[config.mk]
export PLATFORM = asap7
export DESIGN_NAME = regmap_arbiter
export DESIGN_NICKNAME = d
export VERILOG_FILES = /design/src/rtl/regmap_pkg.sv /design/src/rtl/regmap_arbiter_rr.sv /design/src/rtl/regmap_arbiter.sv
export SDC_FILE = /design/constraint.sdc
export NUM_CORES = 1
export LEC_CHECK = 0
export CAP_MARGIN = 30
export CORE_ASPECT_RATIO = 2
export CORE_MARGIN = 1
export CORE_UTILIZATION = 45
export CORNER = BC
export DETAILED_ROUTE_END_ITERATION = 10
export DONT_BUFFER_PORTS = 1
export PLACE_DENSITY_LB_ADDON = 0.3
export SLEW_MARGIN = 20
export SYNTH_ARGS = -nofsm -noshare
export SYNTH_HDL_FRONTEND = slang
export SYNTH_HIERARCHICAL = 1
export SYNTH_MINIMUM_KEEP_SIZE = 0
export SYNTH_SLANG_ARGS = --single-unit
[constraint.sdc]
# times in ps, capacitances in fF
create_clock -name clk -period 325 [get_ports clk]
set_input_delay 97.5 -clock clk [delete_from_list [all_inputs] [get_ports clk]]
set_output_delay 97.5 -clock clk [all_outputs]
set_load 1 [all_outputs]
[src/rtl/regmap_pkg.sv]
// Shared types and sizing for the register-map access path (arbiter and PS request buffer).
package regmap_pkg;

    localparam int RM_DATA_WIDTH  = 32;
    localparam int RM_INDEX_WIDTH = 16;
    localparam int RM_MEM_SIZE    = 256;

    typedef enum logic [1:0] {REQ_PS_W, REQ_PS_R, REQ_PL} req_e;

    typedef enum logic [1:0] {IDLE, ISSUE, WAIT_RD, DONE} state_e;

    function automatic logic [2:0] req_onehot(input req_e r);
        case (r)
            REQ_PS_W: return 3'b001;
            REQ_PS_R: return 3'b010;
            REQ_PL:   return 3'b100;
            default:  return 3'b000;
        endcase
    endfunction

endpackage

[src/rtl/regmap_arbiter_rr.sv]
// Three-way round-robin arbiter with request mask; bit 0 = PS write, bit 1 = PS read, bit 2 = PL.
module rr_arbiter3
    import regmap_pkg::*;
(
    input  logic       clk,
    input  logic       rst,
    input  logic [2:0] i_req,
    input  logic [2:0] i_mask,
    input  logic       i_take,
    output logic [2:0] o_grant,
    output logic       o_valid
);

    req_e       r_ptr;
    logic [2:0] w_req;
    logic [2:0] w_rot;
    logic [2:0] w_rgnt;

    // Rotate so the pointer position sits at bit 0, pick lowest, rotate back.
    always_comb begin
        w_req   = i_req & ~i_mask;
        w_rot   = w_req;
        o_grant = '0;
        case (r_ptr)
            REQ_PS_R: w_rot = {w_req[0], w_req[2:1]};
            REQ_PL:   w_rot = {w_req[1:0], w_req[2]};
            default:  w_rot = w_req;
        endcase
        if (w_rot[0])      w_rgnt = 3'b001;
        else if (w_rot[1]) w_rgnt = 3'b010;
        else if (w_rot[2]) w_rgnt = 3'b100;
        else               w_rgnt = 3'b000;
        case (r_ptr)
            REQ_PS_R: o_grant = {w_rgnt[1:0], w_rgnt[2]};
            REQ_PL:   o_grant = {w_rgnt[0], w_rgnt[2:1]};
            default:  o_grant = w_rgnt;
        endcase
        o_valid = |o_grant;
    end

    always_ff @(posedge clk) begin
        if (rst) begin
            r_ptr <= REQ_PS_W;
        end else if (i_take) begin
            if (o_grant[0])      r_ptr <= REQ_PS_R;
            else if (o_grant[1]) r_ptr <= REQ_PL;
            else if (o_grant[2]) r_ptr <= REQ_PS_W;
        end
    end

endmodule

[src/rtl/regmap_arbiter.sv]
// Serialises PS write, PS read and PL config accesses onto a single-port register memory.
module regmap_arbiter
    import regmap_pkg::*;
#(
    parameter int DATA_WIDTH  = RM_DATA_WIDTH,
    parameter int INDEX_WIDTH = RM_INDEX_WIDTH,
    parameter int MEM_SIZE    = RM_MEM_SIZE,
    parameter int MEM_LATENCY = 1
) (
    input  logic                   clk,
    input  logic                   rst,
    input  logic                   ps_write_req,
    input  logic [INDEX_WIDTH-1:0] ps_windex,
    input  logic [DATA_WIDTH-1:0]  ps_wdata,
    input  logic                   ps_read_req,
    input  logic [INDEX_WIDTH-1:0] ps_rindex,
    input  logic                   pl_req,
    input  logic                   pl_we,
    input  logic [INDEX_WIDTH-1:0] pl_index,
    input  logic [DATA_WIDTH-1:0]  pl_wdata,
    output logic                   wcomplete,
    output logic                   rcomplete,
    output logic [DATA_WIDTH-1:0]  ps_rdata,
    output logic                   pl_done,
    output logic [DATA_WIDTH-1:0]  pl_rdata,
    output logic                   access_err,
    output logic                   mem_en,
    output logic                   mem_we,
    output logic [INDEX_WIDTH-1:0] mem_addr,
    output logic [DATA_WIDTH-1:0]  mem_wdata,
    input  logic [DATA_WIDTH-1:0]  mem_rdata
);

    localparam logic [INDEX_WIDTH:0] LP_SIZE = (INDEX_WIDTH+1)'(MEM_SIZE);
    localparam logic [2:0]           LP_LAT  = 3'(MEM_LATENCY);

    state_e                 r_state;
    state_e                 w_next;
    req_e                   r_grant;
    logic                   r_we;
    logic [INDEX_WIDTH-1:0] r_index;
    logic [DATA_WIDTH-1:0]  r_wdata;
    logic [2:0]             r_cnt;
    logic [2:0]             r_holdoff;
    logic [2:0]             w_grant;
    logic                   w_gvalid;
    logic                   w_oor;

    assign w_oor = {1'b0, r_index} >= LP_SIZE;

    rr_arbiter3 u_rr (
        .clk     (clk),
        .rst     (rst),
        .i_req   ({pl_req, ps_read_req, ps_write_req}),
        .i_mask  (r_holdoff),
        .i_take  (r_state == IDLE),
        .o_grant (w_grant),
        .o_valid (w_gvalid)
    );

    always_comb begin
        w_next     = r_state;
        wcomplete  = 1'b0;
        rcomplete  = 1'b0;
        pl_done    = 1'b0;
        access_err = 1'b0;
        mem_en     = 1'b0;
        mem_we     = 1'b0;
        mem_addr   = '0;
        mem_wdata  = '0;
        case (r_state)
            IDLE: if (w_gvalid) w_next = ISSUE;
            ISSUE: begin
                if (!w_oor) begin
                    mem_en    = 1'b1;
                    mem_we    = r_we;
                    mem_addr  = r_index;
                    mem_wdata = r_wdata;
                end
                w_next = (r_we || w_oor) ? DONE : WAIT_RD;
            end
            WAIT_RD: if (r_cnt == 3'd1) w_next = DONE;
            DONE: begin
                wcomplete  = (r_grant == REQ_PS_W);
                rcomplete  = (r_grant == REQ_PS_R);
                pl_done    = (r_grant == REQ_PL);
                access_err = w_oor;
                w_next     = IDLE;
            end
            default: w_next = IDLE;
        endcase
    end

    always_ff @(posedge clk) begin
        if (rst) begin
            r_state   <= IDLE;
            r_grant   <= REQ_PS_W;
            r_we      <= 1'b0;
            r_index   <= '0;
            r_wdata   <= '0;
            r_cnt     <= '0;
            r_holdoff <= '0;
            ps_rdata  <= '0;
            pl_rdata  <= '0;
        end else begin
            r_state <= w_next;
            case (r_state)
                IDLE: begin
                    r_holdoff <= '0;
                    if (w_grant[0]) begin
                        r_grant <= REQ_PS_W;
                        r_we    <= 1'b1;
                        r_index <= ps_windex;
                        r_wdata <= ps_wdata;
                    end else if (w_grant[1]) begin
                        r_grant <= REQ_PS_R;
                        r_we    <= 1'b0;
                        r_index <= ps_rindex;
                        r_wdata <= '0;
                    end else if (w_grant[2]) begin
                        r_grant <= REQ_PL;
                        r_we    <= pl_we;
                        r_index <= pl_index;
                        r_wdata <= pl_wdata;
                    end
                end
                ISSUE: begin
                    // Out-of-range reads still overwrite the destination with zero.
                    if (!r_we) begin
                        if (w_oor) begin
                            if (r_grant == REQ_PL) pl_rdata <= '0;
                            else                   ps_rdata <= '0;
                        end else begin
                            r_cnt <= LP_LAT;
                        end
                    end
                end
                WAIT_RD: begin
                    r_cnt <= r_cnt - 3'd1;
                    if (r_cnt == 3'd1) begin
                        if (r_grant == REQ_PL) pl_rdata <= mem_rdata;
                        else                   ps_rdata <= mem_rdata;
                    end
                end
                DONE: r_holdoff <= req_onehot(r_grant);
                default: ;
            endcase
        end
    end

endmodule

# After elaboration in Yosys (flattened, before gate mapping)

Index checks and enable logic that the tools add are counted.
W data, S select, Z words.

Flip-flop bits (word level): 125
Output and inout port bits: 118

$add $sub $neg: 1
Magnitude comparators: 1
Equality and inequality tests: 17
Muxes and demuxes: 53
Bitwise operators: 2
Reductions and logical operators: 12

Operators by type and width:

| operator              | number |
|---|---|
| $mux W32              | 15 |
| $pmux W32 S2          | 2 |
| $mux W16              | 5 |
| $pmux W3 S2           | 4 |
| $ne A2 B2 Y1 const B  | 9 |
| $ge A16 B9 Y1 const B | 1 |
| $mux W2               | 8 |
| $mux W3               | 5 |
| $mux W1               | 12 |
| $reduce_and A6 Y1     | 2 |
| $pmux W3 S3           | 1 |
| $eq A2 B2 Y1 const B  | 4 |
| $pmux W2 S4           | 1 |
| $eq A2 B1 Y1 const B  | 3 |
| $logic_not A2 Y1      | 2 |
| $reduce_and A2 Y1     | 2 |
| $reduce_bool A2 Y1    | 2 |
| $and A3 B3 Y3         | 1 |
| $eq A3 B1 Y1 const B  | 1 |
| $not A3 Y3            | 1 |
| $reduce_and A3 Y1     | 1 |
| $reduce_bool A3 Y1    | 1 |
| $reduce_or A3 Y1      | 1 |
| $sub A3 B1 Y3 const B | 1 |
| $logic_or A1 B1 Y1    | 1 |

# Depth between registers and ports, before layout

Gate-level depths: netlist of the first run.

Depth after elaboration: 10
Depth in mapped cells: 11
Gate-level depth less buffers: 10

# Cells and area by module

The synthesis of the first run kept the hierarchy.

Modules (own cells, without submodules):

| module         | times used | cells each | area each (µm²) | sequential area each (µm²) |
|---|---|---|---|---|
| regmap_arbiter | 1          | 728        | 93.210          | 35.867 |
| rr_arbiter3    | 1          | 32         | 3.441           | 0.583 |

# Worst setup path after synthesis of the first run

No wires, ideal clock.

Path type: input-to-reg
From: input port pl_req
To: register r_grant[1]
Setup time: 15.0 ps
Arrival: 289.9 ps
Required time: 310.0 ps
Slack: 20.1 ps
Stages: 10
Cell sequence: INVx1 -> OR4x1 -> OA211x2 -> BUFx2 -> BUFx2 -> OR2x2 -> OAI21x1 -> BUFx2 -> AO21x1 -> AND2x2

Cells in the longest elaborated chain, start to end: 8
Elaborated cells on any way between the ends: 10
Classes of those cells: mux (7); bitwise (1); reduce/logical (2)

RTL lines:

| item                                | line                    | source |
|---|---|---|
| from (decl)                         | regmap_arbiter.sv:17    | `input logic pl_req,` |
| $and A3 B3 Y3 *                     | regmap_arbiter_rr.sv:21 | `w_req = i_req & ~i_mask;` |
| $pmux W3 S2 *                       | regmap_arbiter_rr.sv:24 | `case (r_ptr)` |
| $mux W3                             | regmap_arbiter_rr.sv:31 | `else if (w_rot[2]) w_rgnt = 3'b100;` |
| $mux W3                             | regmap_arbiter_rr.sv:30 | `else if (w_rot[1]) w_rgnt = 3'b010;` |
| $mux W3 *                           | regmap_arbiter_rr.sv:29 | `if (w_rot[0]) w_rgnt = 3'b001;` |
| $pmux W3 S2 *                       | regmap_arbiter_rr.sv:33 | `case (r_ptr)` |
| net w_grant[0]                      | regmap_arbiter.sv:45    | `logic [2:0] w_grant;` |
| $reduce_bool A3 Y1 (no source line) | n/a                     |  |
| $reduce_and A2 Y1 (no source line)  | n/a                     |  |
| to (signal assigned)                | regmap_arbiter.sv:97    | `r_grant <= REQ_PS_W;` |
| to (signal assigned)                | regmap_arbiter.sv:111   | `r_grant <= REQ_PS_W;` |
| to (signal assigned)                | regmap_arbiter.sv:116   | `r_grant <= REQ_PS_R;` |
| to (decl)                           | regmap_arbiter.sv:39    | `req_e r_grant;` |

Mark *: on every way through the listed nets, which the timed path passes. The rest lies on a longest branch.
A chain may end at the register's enable or synchronous reset.

# Worst setup path after layout of the first run

From: register r_index[8]
To: output port mem_wdata[16]

Cells in the longest elaborated chain, start to end: 3

RTL lines:

| item                   | line                  | source |
|---|---|---|
| from (decl)            | regmap_arbiter.sv:41  | `logic [INDEX_WIDTH-1:0] r_index;` |
| from (signal assigned) | regmap_arbiter.sv:113 | `r_index <= ps_windex;` |
| from (signal assigned) | regmap_arbiter.sv:118 | `r_index <= ps_rindex;` |
| from (signal assigned) | regmap_arbiter.sv:123 | `r_index <= pl_index;` |
| $ge A16 B9 Y1          | regmap_arbiter.sv:49  | `assign w_oor = {1'b0, r_index} >= LP_SIZE;` |
| $mux W32               | regmap_arbiter.sv:74  | `if (!w_oor) begin` |
| $mux W32               | regmap_arbiter.sv:71  | `case (r_state)` |
| to (decl)              | regmap_arbiter.sv:30  | `output logic [DATA_WIDTH-1:0] mem_wdata,` |

No other way between the ends.

==> impl_results.md, run 1 <==
- Initial Utilization: 0.457
- CP max FO: 12
- Compound-cell area share of the yosys netlist: 0.286
- Synth area leader: DFFHQNx1
- Post-CTS Hold Buffers: 0
- Largest cells by area after synthesis: DFFHQNx1 38%, OAI22x1 8.3%, INVx1 7.2%
- Worst Setup End Kind: output port
- Layout Skew: 3.78 ps
- Placed Cells: 873
- Simple-Gate Fraction of Synth Area: 0.194
- CP startpoint kind: flip-flop
- Post-synth top cells: 159 x INVx1, 125 x DFFHQNx1, 55 x OAI22x1, 53 x NOR2x1, 53 x OA211x2
- Core ar.: 212 um2
- IO buf count: 0
- Worst-Skew Late Latency: 62 ps
- YS warnings: 33
- CP required: 228 ps
- Kind of critical path: flip-flop to output port
- Post-route setup TNS: 0 ps
- Mapped Area: 96.7 um2
- Layout area overhead: 7.09%
- Synth Flop Type: DFFHQNx1
- Status: completed
- Number of global-route vias before repair: 6,469
- GRT Total Usage: 0.0940
- Fin area: 104 um2
- Xor-xnor portion of the synthesized cell area: 0
- Crit share post-route: 0.962
- Hold WS: 37.3 ps
- DR DRC count: 0
- RSZ-0062 raised after global routing: false
- Worst Tran Pin Value: 117 ps
- Placed cell area: 97.5 um2
- Clock share of power: 0.300
- Switch Pwr: 0.738 mW
- TritonCTS buffer count: 17
- DP Wirelength: 1.69 mm
- Die X: 12.4 um
- DIE AREA: 281 um2
- Max-Cap Viols: 0
- Cell Int Power: 1.57 mW
- Synth cell types: 36
- Synth Register Bits: 125
- Cell area power density: 22,300 mW/mm2
- VDD IR-drop max: 0.00623 V
- Diode count: 0
- Adder-cell share of the synthesized area: 0
- Share of cells above drive strength 1: 0.286
- Detailed Route Iter0 Violations: 196
- Sequential power share: 0.378
- Post-synthesis cell count: 760
- Wirelength per Cell: 2.43 um
- First-pass GRT wire length: 3.31 mm
- Crit path arrival time: 215 ps
- Setup violators final: 0
- Vias post-DR: 6,481
- Gpl congestion: 0.579
- Antenna-violating nets left: 0
- Clock Path Buffers: 2
- Combinational share of power: 0.321
- Sw frac: 0.319
- Clk slew on worst S/H paths: 11 ps
- Slew Limit Fails: 0
- Tmin final: 313 ps
- Min-delay worst type: input pin to flip-flop
- Final Util: 0.489
- Fraction of registers with async set/reset: 0
- Io pins: 268
- Total wire length: 2.20 mm
- Leak pwr: 60.3 nW
- Peak Freq: 3.20 GHz
- First-pass DRT Iterations: 4
- Register area share after synthesis: 0.377
- DR vias/cell: 7.15
- Final Hold Viols: 0
- Root buf cell: BUFx4
- Largest family of logic cells by synthesized area: compound AO/OA/AOI/OAI gates
- Setup WS pre-CTS: 28.5 ps
- CTS tree: built
- DIE HEIGHT: 22.7 um
- Avg Inst Size Synth: 0.127 um2
- Pin count of the biggest net entering global routing: 46
- Synth top area share: 0.377
- Num Clock Sinks: 125
- Remaining global-route overflow: 0
- H-tree depth: 4
- Total Power: 2.31 mW
- Nets: 892
- Slew HR: 0.636
- Setup ws final: 12.3 ps
- Count leader, synth: INVx1
- Layout Cells excl Fill: 906
- Row count: 76
==> routing by layer <==
metal  up-vias  routed length, um  global-route usage
M2        3345                663               0.169
M5           0                163              0.0438
M3         512               1070               0.195
M6           0                  0                   0
M1        2477                  -                   -
M4         147                299              0.0527
M7           -                  0                   0
==> power groups by stage <==
stage / clock network, mW / logic (mW) / registers, mW
final: 0.694 / 0.743 / 0.875
after global routing: 0.723 / 0.780 / 0.881
after CTS: 0.703 / 0.734 / 0.876
after detailed placement: 0 / 0.724 / 0.896
after global placement: 0 / 0.714 / 0.894
after floorplan: 0 / 0.722 / 0.880
==> registers in the layout (all words and copies together) (netlist names) <==
register	flops
pl_rdata	32
ps_rdata	32
r_cnt	3
r_grant	2
r_holdoff	3
r_index	16
r_state	2
r_wdata	32
r_we	1
u_rr/r_ptr	2
==> timing repair <==
item | in CTS | in global routing
gates resized for setup | 3 | 3
hold endpoints to repair | 0 | 0
cloned | 0 | 0
pin swaps | 0 | 0
setup endpoints to repair | 36 | 18
setup buffers | 1 | 1
==> cells in the final DEF, fill, tap and decap left out, types with 5 or more instances in the layout <==
cell type,Yosys,final
DFFHQNx1,125,124
OR3x1,6,6
INVx1,159,158
TIELOx1,1,8
BUFx2,50,5
AND2x4,30,30
BUFx6f,8,9
AOI211x1,15,15
OAI22x1,55,55
AO21x1,14,14
AOI21x1,6,6
NAND2x1,35,34
AO21x2,7,7
BUFx3,5,15
OA211x2,53,53
AO221x1,33,33
AND3x1,9,9
OA21x2,18,18
NOR2x1,53,53
BUFx10,0,16
AND4x1,11,10
AND2x2,37,37
AO22x1,5,5
==> area by class of cell <==
type                       count  area (um2)
fill                        1065         108
multi-input combinational    402        46.5
sequential                   125        36.5
inverter                     163        7.28
clock buffer                  29        5.42
tap                          152        4.43
timing repair buffer          25        2.89
tie                            8       0.350
clock inverter                 2       0.146
==> cells by family after synthesis <==
logic type | after synthesis
AOI/OAI and AO/OA | 213
buffers and inverters | 232
DFF | 125
other | 1
and+or+nand+nor | 189
==> worst max-delay path, stage by stage, from the launching register on <==
cell and delay [ps]:
DFFHQNx1 41, AND4x2 31, NAND2x2 12, OR2x6 26, BUFx6f 22, NOR2x1 12
==> final timing paths <==
check / slack (ps) / startpoint / endpoint / depth (start not counted)
max: 12 / r_index[8]$_SDFFE_PP0P_ / mem_wdata[16] / 5
min: 37 / rst / r_index[3]$_SDFFE_PP0P_ / 1
max reg2reg: 69 / r_holdoff[2]$_SDFFE_PP0P_ / r_wdata[3]$_SDFFE_PP0P_ / 9
min reg2reg: 40 / r_index[12]$_SDFFE_PP0P_ / r_index[12]$_SDFFE_PP0P_ / 1
Note: power is estimated with default switching activity, not from simulation.
==> run 2: changes to the inputs <==
==> constraint.sdc (replaced) <==
# times in ps, capacitances in fF
create_clock -name clk -period 330 [get_ports clk]
set_input_delay 99 -clock clk [delete_from_list [all_inputs] [get_ports clk]]
set_output_delay 99 -clock clk [all_outputs]
set_load 1 [all_outputs]
==> impl_results.md, run 2 (synthesis gave the netlist of run 1 again) <==
- Status: completed
- Post-route setup TNS: 0 ps (unchanged)
- Wirelength per Cell: 2.38 um (-1.8%)
- DR vias/cell: 7.11 (-0.57%)
- Root buf cell: BUFx4
- Clk slew on worst S/H paths: 11 ps (about the same)
- Row count: 76 (unchanged)
- RR Startpoint: u_rr/r_ptr[0]$_SDFFE_PP0P_
- Pin count of the biggest net entering global routing: 46 (unchanged)
- DIE AREA: 281 um2 (unchanged)
- Number of global-route vias before repair: 6,549 (+1.2%)
- Register area: 36.5 um2 (unchanged)
- Placed cell area: 97.2 um2 (-0.30%)
- CP startpoint kind: flip-flop
- DP Wirelength: 1.65 mm (-2.2%)
- Gpl congestion: 0.588 (+1.5%)
- Diode count: 0 (unchanged)
- CP max-delay cell: DFFHQNx1
- Total Power: 2.25 mW (-2.7%)
- Layout area overhead: 6.64%
- Hold path endpoint: r_index[3]$_SDFFE_PP0P_
- Num Clock Sinks: 125 (unchanged)
- Detailed Route Iter0 Violations: 125 (-36%)
- Slew Limit Fails: 0 (unchanged)
- GRT Total Usage: 0.0937 (-0.000233)
- Crit share post-route: 0.973
- Final Util: 0.487 (-0.00207)
- Io pins: 268 (unchanged)
- Worst path top cell family by delay: simple AND/OR/NAND/NOR gates
- RSZ-0062 raised after global routing: true
- H-tree depth: 4 (unchanged)
- CP max FO: 12 (unchanged)
- Antenna-violating nets left: 0 (unchanged)
- Share of cells above drive strength 1: 0.286 (unchanged)
- Tmin final: 321 ps
- Max-Cap Viols: 0 (unchanged)
- Hold_sp: rst
- TritonCTS buffer count: 17 (unchanged)
- CP bufs+invs: 1 (unchanged)
- DIE HEIGHT: 22.7 um (unchanged)
- Initial Utilization: 0.457 (unchanged)
- Cell area power density: 21,800 mW/mm2 (-2.3%)
- Fin area: 103 um2 (-0.42%)
- Vias post-DR: 6,444 (-0.57%)
- Worst Setup SP: r_index[10]$_SDFFE_PP0P_
- Nets: 891 (-0.11%)
- Worst Hold Depth: 1 (unchanged)
- Setup violators final: 0 (unchanged)
- Kind of critical path: flip-flop to output port
- R2R depth: 7 (-2)
- Largest stage delay, worst path: 42 ps (about the same)
- Most frequent cells in the layout: 158 x INVx1, 124 x DFFHQNx1, 55 x OAI22x1, 53 x NOR2x1, 53 x OA211x2
- DR DRC count: 0 (unchanged)
- First-pass GRT wire length: 3.30 mm (-0.27%)
- Crit path arrival time: 222 ps (+7 ps)
- Final Hold Viols: 0 (unchanged)
- Leak pwr: 59.7 nW (-0.99%)
- IO buf count: 0 (unchanged)
- Cells along the critical path: AND4x1 -> NAND2x2 -> OR2x6 -> BUFx4f -> NOR2x1
- CP required: 231 ps (+4 ps)
- FILL cells: 1,050 (-1.4%)
- Top Registers: pl_rdata x32, ps_rdata x32, r_wdata x32
- Total wire length: 2.16 mm (-1.8%)
- Layout Skew: 5.66 ps (+1.88 ps)
- CTS tree: built
- R2R Setup Slk: 69 ps (about the same)
- Peak Freq: 3.11 GHz
- Worst Setup End Kind: output port
- Hold WS: 33.8 ps (-3.46 ps)
- Remaining global-route overflow: 0 (unchanged)
- Clock Path Buffers: 2 (unchanged)
- Worst Tran Pin Value: 102 ps (-14.6 ps)
- Core ar.: 212 um2 (unchanged)
- First-pass DRT Iterations: 4 (unchanged)
- Multi-input logic area: 46.5 um2 (unchanged)
- Min-delay worst type: input pin to flip-flop
- Worst-Skew Late Latency: 63 ps (about the same)
- Die X: 12.4 um (unchanged)
- Commonest non-fill, non-tap cell in the layout: INVx1
- R2R Path End: r_index[8]$_SDFFE_PP0P_
- VDD IR-drop max: 0.00750 V (+20%)
- Slew HR: 0.681 (+0.0458)
## run 2: power breakdown
part           total (mW)  internal, mW  switching, mW
clock network       0.669         0.439          0.230
registers           0.862         0.773         0.0890
logic               0.719         0.318          0.401
## run 2: final cells by class
| type | instances | area share |
|---|---|---|
| Tap cell | 152 | 0.0430 |
| Inverter | 163 | 0.0706 |
| Sequential cell | 125 | 0.354 |
| Clock inverter | 2 | 0.00141 |
| Tie cell | 8 | 0.00340 |
| Multi-Input combinational cell | 402 | 0.451 |
| Clock buffer | 30 | 0.0518 |
| Timing Repair Buffer | 24 | 0.0246 |
## run 2: per-stage QoR
step	instances	worst slack, ps
6_report	906	8.91
5_1_grt	906	-3.03
4_1_cts	906	4.16
3_5_place_dp	873	26.3
3_3_place_gp	873	29.1
2_1_floorplan	767	23.6
## run 2: per-layer routing
metal | GRT usage | wire length, um | vias to the layer above
M7 | 0 | 0 | -
M6 | 0 | 0 | 0
M5 | 0.0495 | 167 | 0
M4 | 0.0511 | 287 | 141
M3 | 0.191 | 1040 | 560
M2 | 0.169 | 668 | 3267
M1 | - | - | 2476
## run 2: how the worst max path moves through the flow
stage                     slack, ps                        to  depth (start not counted)
after CTS                         4              mem_wdata[0]                          5
after detailed placement         26  r_index[14]$_SDFFE_PP0P_                          7
final                             9             mem_wdata[19]                          5
after global routing             -3              mem_wdata[0]                          5
after global placement           29  r_index[12]$_SDFFE_PP0P_                          7
after floorplan                  24   r_grant[1]$_SDFFE_PP0P_                         10
## run 2: repair_timing
item,CTS,global route
setup endpoints to repair,35,28
gates resized for setup,4,3
pin swaps,0,2
endpoints found under the hold margin,0,0
hold buffers,0,0
setup buffers,1,0
